<file path="src/rtl/burst_sync_controller_pkg.sv">
`default_nettype none
// burst_sync_controller_pkg: state encoding and shared defaults for the burst controller.
// Rev 1.0
package burst_sync_controller_pkg;

  localparam int CNT_W_DEFAULT = 16;
  localparam int STATE_W       = 3;

  typedef logic [STATE_W-1:0] state_t;

  localparam logic [2:0] ST_IDLE    = 3'd0;
  localparam logic [2:0] ST_GUARD   = 3'd1;
  localparam logic [2:0] ST_SEARCH  = 3'd2;
  localparam logic [2:0] ST_PAYLOAD = 3'd3;
  localparam logic [2:0] ST_DRAIN   = 3'd4;

  function automatic logic is_busy(input state_t st);
    return st != ST_IDLE;
  endfunction

endpackage
`default_nettype wire

</file>
<file path="src/rtl/burst_valid_delay.sv">
`default_nettype none
// burst_valid_delay: payload-valid shift register with end-of-burst pulse and empty flag.
// Rev 1.0
module burst_valid_delay #(
  parameter int DEPTH = 4
) (
  input  logic in_clock,
  input  logic in_reset,
  input  logic in_valid,
  output logic out_valid,
  output logic out_done,
  output logic out_empty
);

  logic [DEPTH-1:0] line_q;
  logic [DEPTH-1:0] line_d;

  generate
    if (DEPTH > 1) begin : g_chain
      logic done_q;
      logic done_d;

      // Done is computed one stage early so it can be registered alongside the tap.
      always_comb begin
        line_d = {line_q[DEPTH-2:0], in_valid};
        done_d = line_d[DEPTH-1] & ~line_d[DEPTH-2];
      end

      always_ff @(posedge in_clock) begin
        if (in_reset) begin
          done_q <= 1'b0;
        end else begin
          done_q <= done_d;
        end
      end

      assign out_done = done_q;
    end else begin : g_single
      always_comb begin
        line_d = in_valid;
      end

      assign out_done = line_q[0] & ~in_valid;
    end
  endgenerate

  always_ff @(posedge in_clock) begin
    if (in_reset) begin
      line_q <= '0;
    end else begin
      line_q <= line_d;
    end
  end

  assign out_valid = line_q[DEPTH-1];
  assign out_empty = (line_q == '0);

endmodule
`default_nettype wire

</file>
<file path="src/rtl/burst_sync_controller.sv">
`default_nettype none
// burst_sync_controller: guard / preamble search / payload sequencer for a burst synchronizer.
// Rev 1.0
module burst_sync_controller
  import burst_sync_controller_pkg::*;
#(
  parameter int DATA_ALIGN_DELAY = 4,
  parameter int CNT_W            = CNT_W_DEFAULT
) (
  input  logic             in_clock,
  input  logic             in_reset,
  input  logic             in_burst_start,
  input  logic [CNT_W-1:0] in_guard_cycles,
  input  logic [CNT_W-1:0] in_search_window,
  input  logic [CNT_W-1:0] in_burst_length,
  input  logic [6:0]       in_threshold_cfg,
  input  logic             in_detected,
  output logic             out_sync_enable,
  output logic             out_sync_reset,
  output logic [6:0]       out_threshold,
  output logic             out_burst_valid,
  output logic             out_burst_done,
  output logic             out_miss,
  output logic             out_overlap_err,
  output logic [2:0]       out_state,
  output logic [CNT_W-1:0] out_lock_count,
  output logic [CNT_W-1:0] out_miss_count
);

  localparam logic [CNT_W-1:0] ONE = CNT_W'(1);

  state_t           state_q, state_d;
  logic [CNT_W-1:0] cnt_q, cnt_d;
  logic [CNT_W-1:0] guard_q, guard_d;
  logic [CNT_W-1:0] window_q, window_d;
  logic [CNT_W-1:0] length_q, length_d;
  logic [6:0]       threshold_q, threshold_d;
  logic [CNT_W-1:0] lock_count_q, lock_count_d;
  logic [CNT_W-1:0] miss_count_q, miss_count_d;
  logic             sync_enable_q, sync_enable_d;
  logic             sync_reset_q, sync_reset_d;
  logic             miss_q, miss_d;
  logic             overlap_err_q, overlap_err_d;

  logic             lock_hit;
  logic [CNT_W-1:0] search_limit;
  logic             payload_active;
  logic             line_empty;

  // A zero window still searches for one cycle.
  assign search_limit   = (window_q == '0) ? ONE : window_q;
  assign payload_active = (state_q == ST_PAYLOAD);

  always_comb begin
    state_d       = state_q;
    cnt_d         = cnt_q;
    guard_d       = guard_q;
    window_d      = window_q;
    length_d      = length_q;
    threshold_d   = threshold_q;
    lock_hit      = 1'b0;
    miss_d        = 1'b0;
    overlap_err_d = overlap_err_q | (in_burst_start & is_busy(state_q));

    case (state_q)
      ST_IDLE: begin
        if (in_burst_start) begin
          guard_d     = in_guard_cycles;
          window_d    = in_search_window;
          length_d    = in_burst_length;
          threshold_d = in_threshold_cfg;
          cnt_d       = '0;
          state_d     = ST_GUARD;
        end
      end
      ST_GUARD: begin
        if (cnt_q == guard_q) begin
          cnt_d   = '0;
          state_d = ST_SEARCH;
        end else begin
          cnt_d = cnt_q + ONE;
        end
      end
      ST_SEARCH: begin
        // Detection is checked before expiry so a lock on the last cycle wins.
        if (in_detected) begin
          lock_hit = 1'b1;
          cnt_d    = '0;
          state_d  = (length_q == '0) ? ST_DRAIN : ST_PAYLOAD;
        end else if (cnt_q == search_limit - ONE) begin
          miss_d  = 1'b1;
          cnt_d   = '0;
          state_d = ST_IDLE;
        end else begin
          cnt_d = cnt_q + ONE;
        end
      end
      ST_PAYLOAD: begin
        if (cnt_q == length_q - ONE) begin
          cnt_d   = '0;
          state_d = ST_DRAIN;
        end else begin
          cnt_d = cnt_q + ONE;
        end
      end
      ST_DRAIN: begin
        if (line_empty) begin
          state_d = ST_IDLE;
        end
      end
      default: begin
        cnt_d   = '0;
        state_d = ST_IDLE;
      end
    endcase

    lock_count_d  = (lock_hit && !(&lock_count_q)) ? lock_count_q + ONE : lock_count_q;
    miss_count_d  = (miss_d && !(&miss_count_q)) ? miss_count_q + ONE : miss_count_q;
    sync_enable_d = (state_d == ST_SEARCH);
    sync_reset_d  = (state_d == ST_GUARD);
  end

  always_ff @(posedge in_clock) begin
    if (in_reset) begin
      state_q       <= ST_IDLE;
      cnt_q         <= '0;
      guard_q       <= '0;
      window_q      <= '0;
      length_q      <= '0;
      threshold_q   <= '0;
      lock_count_q  <= '0;
      miss_count_q  <= '0;
      sync_enable_q <= 1'b0;
      sync_reset_q  <= 1'b1;
      miss_q        <= 1'b0;
      overlap_err_q <= 1'b0;
    end else begin
      state_q       <= state_d;
      cnt_q         <= cnt_d;
      guard_q       <= guard_d;
      window_q      <= window_d;
      length_q      <= length_d;
      threshold_q   <= threshold_d;
      lock_count_q  <= lock_count_d;
      miss_count_q  <= miss_count_d;
      sync_enable_q <= sync_enable_d;
      sync_reset_q  <= sync_reset_d;
      miss_q        <= miss_d;
      overlap_err_q <= overlap_err_d;
    end
  end

  burst_valid_delay #(
    .DEPTH (DATA_ALIGN_DELAY)
  ) u_valid_delay (
    .in_clock  (in_clock),
    .in_reset  (in_reset),
    .in_valid  (payload_active),
    .out_valid (out_burst_valid),
    .out_done  (out_burst_done),
    .out_empty (line_empty)
  );

  assign out_sync_enable = sync_enable_q;
  assign out_sync_reset  = sync_reset_q;
  assign out_threshold   = threshold_q;
  assign out_miss        = miss_q;
  assign out_overlap_err = overlap_err_q;
  assign out_state       = state_q;
  assign out_lock_count  = lock_count_q;
  assign out_miss_count  = miss_count_q;

endmodule
`default_nettype wire

</file>
<file path="config.mk">
export PLATFORM = ihp-sg13g2
export DESIGN_NAME = burst_sync_controller
export DESIGN_NICKNAME = d
export VERILOG_FILES = /design/src/rtl/burst_sync_controller_pkg.sv /design/src/rtl/burst_valid_delay.sv /design/src/rtl/burst_sync_controller.sv
export SDC_FILE = /design/constraint.sdc
export NUM_CORES = 1
export LEC_CHECK = 0
export BUFFER_PORTS_ARGS = -buffer_cell sg13g2_buf_2
export CORE_AREA = 18 18 190 193
export CTS_CLUSTER_SIZE = 5
export DETAILED_ROUTE_END_ITERATION = 8
export DIE_AREA = 0 0 208 211
export PLACE_DENSITY_LB_ADDON = 0.3
export SYNTH_ARGS = -nofsm -noshare
export SYNTH_HDL_FRONTEND = slang
export SYNTH_SLANG_ARGS = --single-unit
export TNS_END_PERCENT = 50
</file>
<file path="constraint.sdc">
create_clock -name in_clock -period 2.2 [get_ports in_clock]
set_input_delay 0.11 -clock in_clock [delete_from_list [all_inputs] [get_ports in_clock]]
set_output_delay 0.11 -clock in_clock [all_outputs]
set_load 0.02 [all_outputs]
</file>
## After elaboration in Yosys (flattened, before gate mapping)

Index checks and enable logic that the tools add are counted.

- Word-level logic and storage cells: 67
- Bits of input ports: 59
- Bits in registers: 115

- Bitwise gates (word level): 5
- Reduce and logical (&&, ||, !) cells: 13
- Add/sub/neg operators: 5
- Equal/unequal tests: 10
- Mux-type cells: 20

Operators by type and width:

| cell | count |
|---|---|
| 16-bit 2-to-1 mux | 6 |
| 16-bit case mux with 5 select lines | 1 |
| 16-bit by 1-bit adder with 16-bit output (second input constant) | 3 |
| 16-bit == test | 3 |
| 16-bit zero test | 2 |
| 16-bit AND reduction | 2 |
| 16-bit by 1-bit subtractor with 16-bit output (second input constant) | 2 |
| 3-bit 2-to-1 mux | 7 |
| 3-bit case mux with 5 select lines | 1 |
| 3-bit by 2-bit == test with 1-bit output (second input constant) | 3 |
| 3-bit by 1-bit == test with 1-bit output (second input constant) | 2 |
| 1-bit 2-to-1 mux | 5 |
| 4-bit zero test | 1 |
| 2-bit AND reduction | 2 |
| 3-bit == test (second input constant) | 1 |
| 3-bit zero test | 1 |
| 3-bit nonzero test | 1 |
| 1-bit bitwise AND | 2 |
| 1-bit logical AND | 2 |
| 1-bit zero test | 2 |
| 2-bit inequality test (second input constant) | 1 |
| 1-bit inverter | 2 |
| 1-bit bitwise OR | 1 |

## Depth between registers and ports, before layout

Gate-level depths: netlist of run 1.

- Depth after elaboration: 8
- Mapped depth: 13
- Depth with buffers taken out: 8

## By module

From an unflattened synthesis of run 1, not the netlist that was laid out.

- Cell total of the unflattened synthesis: 776
- Area total of the unflattened synthesis: 12082.0 sq um

Modules (own cells, without submodules):

| module | cells an instance | times used | seq. area each (sq um) | area an instance (sq um) |
|---|---|---|---|---|
| burst_sync_controller | 764 | 1 | 5388.8 | 11769.9 |
| burst_valid_delay | 12 | 1 | 244.9 | 312.1 |

## Worst setup path after synthesis of run 1

Ideal clock, no wire load.

- Kind: register to register
- From: register window_q[3]
- To: register cnt_q[10]
- Arrival: 1.753 ns
- Buffers on the path: 4
- Library setup time: 0.130 ns
- Required time: 2.070 ns
- Period minus slack after synthesis: 1.882 ns
- Path slack: 0.318 ns
- Stages on the path, launching flop included: 13
- Path through: dfrbpq_1 buf_1 or4_1 nor4_2 and4_1 nor4_1 or3_1 or3_1 buf_4 a221oi_1 buf_4 buf_8 nor3_2

- Cells in the longest elaborated chain, start to end: 7

RTL lines:

| element | line | source |
|---|---|---|
| start: declaration | burst_sync_controller.sv:35 | `logic [CNT_W-1:0] window_q, window_d;` |
| start signal: assignment | burst_sync_controller.sv:141 | `window_q <= window_d;` |
| 16-bit zero test | burst_sync_controller.sv:51 | `assign search_limit = (window_q == '0) ? ONE : window_q;` |
| 16-bit 2-to-1 mux * | burst_sync_controller.sv:51 |  |
| 16-bit by 1-bit subtractor with 16-bit output * | burst_sync_controller.sv:90 | `end else if (cnt_q == search_limit - ONE) begin` |
| 16-bit == test * | burst_sync_controller.sv:90 |  |
| 16-bit 2-to-1 mux * | burst_sync_controller.sv:90 |  |
| 16-bit 2-to-1 mux * | burst_sync_controller.sv:86 | `if (in_detected) begin` |
| 16-bit case mux with 5 select lines * | burst_sync_controller.sv:65 | `case (state_q)` |
| end signal: assignment | burst_sync_controller.sv:139 | `cnt_q <= cnt_d;` |
| end: declaration | burst_sync_controller.sv:33 | `logic [CNT_W-1:0] cnt_q, cnt_d;` |

Every way passes the cells marked *; elsewhere a longest branch is shown, timed or not.
A chain may end at the register's enable or synchronous reset.

## Worst setup path in the final report of run 1

- From: register window_q[6]
- To: register cnt_q[14]

Same word-level chain as after synthesis.

==> results of run 1 <==
## what timing repair did
action,4_1_cts,5_1_grt
setup buffers,0,7
gates resized for setup,0,4
hold buffers,56,0
setup endpoints to repair,0,28
hold endpoints to repair,56,0
## cell families (layout without fill, tap and decap cells)
family / Yosys count / count (layout) / synth area share, %
AND/OR/NAND/NOR: 396 / 396 / 29.6
flip-flops: 115 / 115 / 46.1
AO/OA/AOI/OAI: 108 / 108 / 8.54
buffers and inverters: 83 / 310 / 5.10
XOR/XNOR: 65 / 65 / 7.73
multiplexers: 19 / 19 / 2.82
other: 1 / 115 / 0.0594
## stage by stage
| step | power, mW | cells | instance area [µm²] |
|---|---|---|---|
| 3_5_place_dp | 3.53 | 1003 | 13900 |
| 4_1_cts | 6.62 | 1121 | 16400 |
| 3_3_place_gp | 3.52 | 1003 | 13900 |
| 6_report | 6.60 | 1128 | 16500 |
| 5_1_grt | 6.82 | 1128 | 16500 |
| 2_1_floorplan | 3.38 | 901 | 13000 |
## worst min-delay path, delay by kind of cell
family / cells / cell delay [ns]
AND/OR/NAND/NOR: 1 / 0.05
buffers and inverters: 1 / 0.10
AO/OA/AOI/OAI: 1 / 0.12
## report_power, final
group | internal, mW | total [mW] | switching [mW]
combinational | 0.276 | 0.597 | 0.321
clock | 2.17 | 3.01 | 0.843
sequential | 2.94 | 2.99 | 0.0565
## sequential cells by signal (all words and copies together), names as in the netlist
name / flops
out_lock_count: 16
u_valid_delay.line_q: 4
length_q: 16
out_sync_reset: 1
out_sync_enable: 1
window_q: 16
out_state: 3
out_miss_count: 16
u_valid_delay.out_done: 1
out_threshold: 7
cnt_q: 16
out_miss: 1
guard_q: 16
out_overlap_err: 1
## synthesized netlist by cell type (7+ instances only)
cell / instances / area [µm²]
xor2_1: 41 / 595
nor3_2: 10 / 163
o21ai_1: 15 / 136
mux2_1: 19 / 345
a21oi_1: 76 / 689
nor2b_1: 31 / 281
and2_1: 16 / 145
buf_1: 56 / 406
nand3b_1: 11 / 140
or4_1: 8 / 116
nor4_1: 23 / 250
dfrbpq_1: 115 / 5630
a221oi_1: 7 / 102
nand4_1: 21 / 229
nand2b_1: 10 / 90.7
nor3_1: 33 / 299
nand2_1: 134 / 973
nand3_1: 17 / 154
nor2_1: 57 / 414
inv_1: 18 / 98.0
xnor2_1: 24 / 348
## area by class of cell
class / count / area, µm² / area share, %
flip-flops and latches: 115 / 5630 / 34.2
clock inverters: 13 / 70.8 / 0.429
multi-input cells: 588 / 5970 / 36.2
repair buffers: 230 / 2380 / 14.4
tie cells: 115 / 835 / 5.06
clock buffers: 49 / 1500 / 9.12
inverters: 18 / 98.0 / 0.594
## final timing paths
kind / cells after the start / slack [ns] / from / to
max: 10 / 0.15 / window_q[6]$_SDFFE_PP0P_ / cnt_q[14]$_SDFFE_PP0P_
min: 3 / 0.06 / in_reset / out_state[1]$_SDFF_PP0_
max reg2reg: 10 / 0.15 / window_q[6]$_SDFFE_PP0P_ / cnt_q[14]$_SDFFE_PP0P_
min reg2reg: 1 / 0.26 / u_valid_delay.line_q[1]$_SDFF_PP0_ / u_valid_delay.out_done$_SDFF_PP0_
## layer usage
layer | vias up | global-route usage, % | wire, µm
Metal1 | 3338 | - | -
Metal5 | - | 0 | 0
Metal2 | 2712 | 19.7 | 14200
Metal3 | 99 | 12.0 | 10700
Metal4 | 0 | 0.0893 | 487
==> reports/results.ini, run 1 <==
[global_routing]
antenna_found_initial=0
grt_pass1_wl_mm=39.7
grt_util_all_layers_pct=7.77
grt_overflow=0
grt_max_degree=17
grt_pass1_vias=6244

[floorplan]
io_pins=107
dieArea_mm2=0.0439
nWellTaps=0
initial_core_util_pct=41.0
core_area_mm2=0.0298
die_w_um=208
die_h_um=211
rows=46

[status]
failed_checks=fanout limit
status=finished, violations left

[timing]
worstMarginPinSlew_ns=0.387
period_share_pct=93.2
setup_slack_ns=0.149
drv_fanout=1
whs_ns=0.0620
maxSlewViolCount=0
min_period_ns=2.05
fmax_mhz=488
final.setup.tns_ns=0
skew_ns=0.0108
setup_viol=0
hold_viol=0
slew_headroom_pct=84.6

[routing]
routed_wl_mm=25.4
vias=6149
detail-route-antenna-nets=0
routed_via_density=5.45
drcViolationCount=0
detail_route.first_pass.iterations=4
routedWlPerCell_um=22.5
drtIter0Drc=241

[synthesis]
yosysUniqueCellTypes=32
yosysWarnings=1
syn_area_mm2=0.0122
synth_seq_cells=115
avgSynthCellArea_um2=15.5
synthCells=787
ys_seq_area_share_pct=46.1
synthFlopType=dfrbpq_1

[layout]
mostFrequentLayoutCells=nand2_1, dfrbpq_1, tiehi, buf_2, a21oi_1
diodes=0
utilization_pct=55.3
layout_commonest_cell=nand2_1
area_delta_synth_final_pct=35.1
final_layout_size_suffix_gt1_share_pct=16.0
nets=1176
num-fill-cells=1664

[cts]
cts_buffer_depth=3
cts_tree=done
clk_pin_slew_ns=0.02
cts_buffers=49
clkSinkCount=115
insertion_delay_ns=0.37
cts_htree_levels=5
cts-root-buf=buf_8

[worst_setup_path]
worstSetupPathType=reg2reg
cp.required_ns=2.44
start_kind=register
crit_chain=or4_1 > nor4_2 > and4_1 > nor4_1 > or3_1 > or3_2 > a221oi_1 > buf_2 > buf_1 > nor3_2
cp.arrival_ns=2.29
cp_top_family=simple AND/OR/NAND/NOR gates
setup.worst_path.end_class=register
worstPathBufferInverterCount=2
worstPathMaxFanout=7
cp_slowest_cell=or4_1
cpPeakStageDelay_ns=0.26

[pwr]
power_density_mw_per_mm2=400
ir_worst_vdd_mv=22.0
p_leak_nw=934

[place]
gp_congestion=0.533
hpwl_mm=18.9
portBuffers=106
pre_cts_ws_ns=0.0702

[hold_path]
hold_path.class=in2reg

[job]
drv_cap=0

Note: power is estimated with default switching activity, not from simulation.
==> run 2: changes to the inputs <==
CORE_AREA = 18 18 210 175   (was 18 18 190 193)
CTS_BUF_LIST = sg13g2_buf_4 sg13g2_buf_8   (was not set)
DIE_AREA = 0 0 228 193   (was 0 0 208 211)
==> reports/results.ini, run 2 (synthesized netlist as in run 1, its figures left out) <==
[worst_setup_path]
cp.required_ns=2.38
worstSetupPathType=reg2reg
start_kind=register
worstPathMaxFanout=8
setup.worst_path.end_class=register
cp.arrival_ns=2.30

[cts]
clkSinkCount=115
cts_htree_levels=5
cts_buffer_depth=3
clk_pin_slew_ns=0.02
cts_tree=done
cts-root-buf=buf_8
insertion_delay_ns=0.30
cts_buffers=49

[status]
status=finished, violations left
failed_checks=fanout limit

[place]
dp_cells=1008
portBuffers=106
gp_congestion=0.520
postPlaceCellArea_mm2=0.0140
hpwl_mm=19.7
pre_cts_ws_ns=0.0145

[timing]
period_share_pct=96.7
setup_slack_ns=0.0737
skew_ns=0.00805
setup_viol=0
slew_headroom_pct=82.1
worstMarginPinSlew_ns=0.449
fmax_mhz=470
drv_fanout=1
hold_viol=0
maxSlewViolCount=0
min_period_ns=2.13

[hold_path]
hold_path.class=in2reg

[routing]
wl_metal3_mm=11.3
routed_via_density=5.41
routedWlPerCell_um=23.3
detail-route-antenna-nets=0
metal2Wirelength_mm=14.5
drtIter0Drc=226
vias=6127
dr_wl_metal4_um=498
drcViolationCount=0
routed_wl_mm=26.4
detail_route.first_pass.iterations=4

[layout]
final_layout_size_suffix_gt1_share_pct=16.2
diodes=0
postLayoutCellArea_mm2=0.0162
area_delta_synth_final_pct=32.5
layout_commonest_cell=nand2_1
num-fill-cells=1710
utilization_pct=54.5
nets=1180
mostFrequentLayoutCells=nand2_1, buf_2, dfrbpq_1, tiehi, a21oi_1
stdcell_count=1132

[floorplan]
die_w_um=228
die_h_um=193
io_pins=107
rows=41
core_area_mm2=0.0297
initial_core_util_pct=41.1
dieArea_mm2=0.0440
nWellTaps=0

[pwr]
pwr-share-clk_pct=40.2
power.internal_mw=4.86
p_leak_nw=929
power_frac_seq_pct=49.8
power_density_mw_per_mm2=372
finalPower_mw=6.01
swShare_pct=19.2
switchingPower_mw=1.15
ir_worst_vdd_mv=5.10
comb_power_share_pct=10.0

[global_routing]
grt_pass1_vias=6330
grt_util_all_layers_pct=8.03
grt_max_degree=17
grt_overflow=0
grt_pass1_wl_mm=41.6
antenna_found_initial=0

[job]
drv_cap=0

## run 2: cell count changes in the layout (fill, tap and decap cells not counted), moves of 2 or more
cell / before / now
buf_1: 62 / 60
buf_16: 16 / 0
buf_2: 112 / 116
buf_4: 0 / 2
buf_8: 33 / 49
## run 2: power by group through the flow
stage                     Combinational [mW]  Clock, mW  Sequential, mW
after floorplan                        0.388          0            2.99
after global placement                 0.519          0            3.01
after global routing                   0.672       2.55            3.00
after detailed placement               0.525          0            3.02
after CTS                              0.589       2.44            2.99
final                                  0.603       2.41            2.99
## run 2: stage by stage
step | setup TNS [ns] | hold slack [ns]
2_1_floorplan | 0 | 0.216
3_3_place_gp | 0 | 0.263
3_5_place_dp | 0 | 0.266
4_1_cts | 0 | 0.00738
5_1_grt | -0.306 | 0.00272
6_report | 0 | 0.0138
## run 2: worst paths after layout
kind / startpoint / endpoint / slack (ns) / depth (start not counted)
setup / recovery: window_q[10]$_SDFFE_PP0P_ / out_miss_count[5]$_SDFFE_PP0P_ / 0.07 / 10
hold / removal: in_reset / u_valid_delay.line_q[3]$_SDFF_PP0_ / 0.01 / 2
setup reg to reg: window_q[10]$_SDFFE_PP0P_ / out_miss_count[5]$_SDFFE_PP0P_ / 0.07 / 10
hold reg to reg: u_valid_delay.line_q[1]$_SDFF_PP0_ / u_valid_delay.out_done$_SDFF_PP0_ / 0.27 / 1
## run 2: worst max-delay path, cell delays in order, from the launching register on
cell      delay, ns
dfrbpq_1       0.22
nor3_1         0.29
a21oi_1        0.21
a22oi_1        0.15
xor2_1         0.13
nand4_1        0.18
or3_1          0.22
buf_2          0.14
buf_1          0.12
nor3_1         0.15
mux2_1         0.19
## run 2: repair_timing
| action | CTS | global route |
|---|---|---|
| hold buffers | 56 | 0 |
| endpoints found under the setup margin | 0 | 27 |
| hold endpoints to repair | 55 | 0 |
| setup buffers | 0 | 6 |
| resized for setup | 0 | 2 |
## run 2: layout make-up
class,instances,area (µm²),area share [%]
tie,115,835,5.16
clock buffer,49,1160,7.14
timing repair buffer,234,2430,15.0
multi-input combinational,588,5950,36.8
clock inverter,13,70.8,0.437
inverter,18,98.0,0.606
sequential,115,5630,34.8
## run 2: metal layers
| layer | part of all wire (%) | vias up | global-route usage (%) |
|---|---|---|---|
| Metal2 | 55 | 2684 | 20.1 |
| Metal4 | 1.9 | 8 | 0 |
| Metal1 | - | 3331 | - |
| Metal3 | 43 | 104 | 12.9 |
| Metal5 | 0.28 | - | 0 |
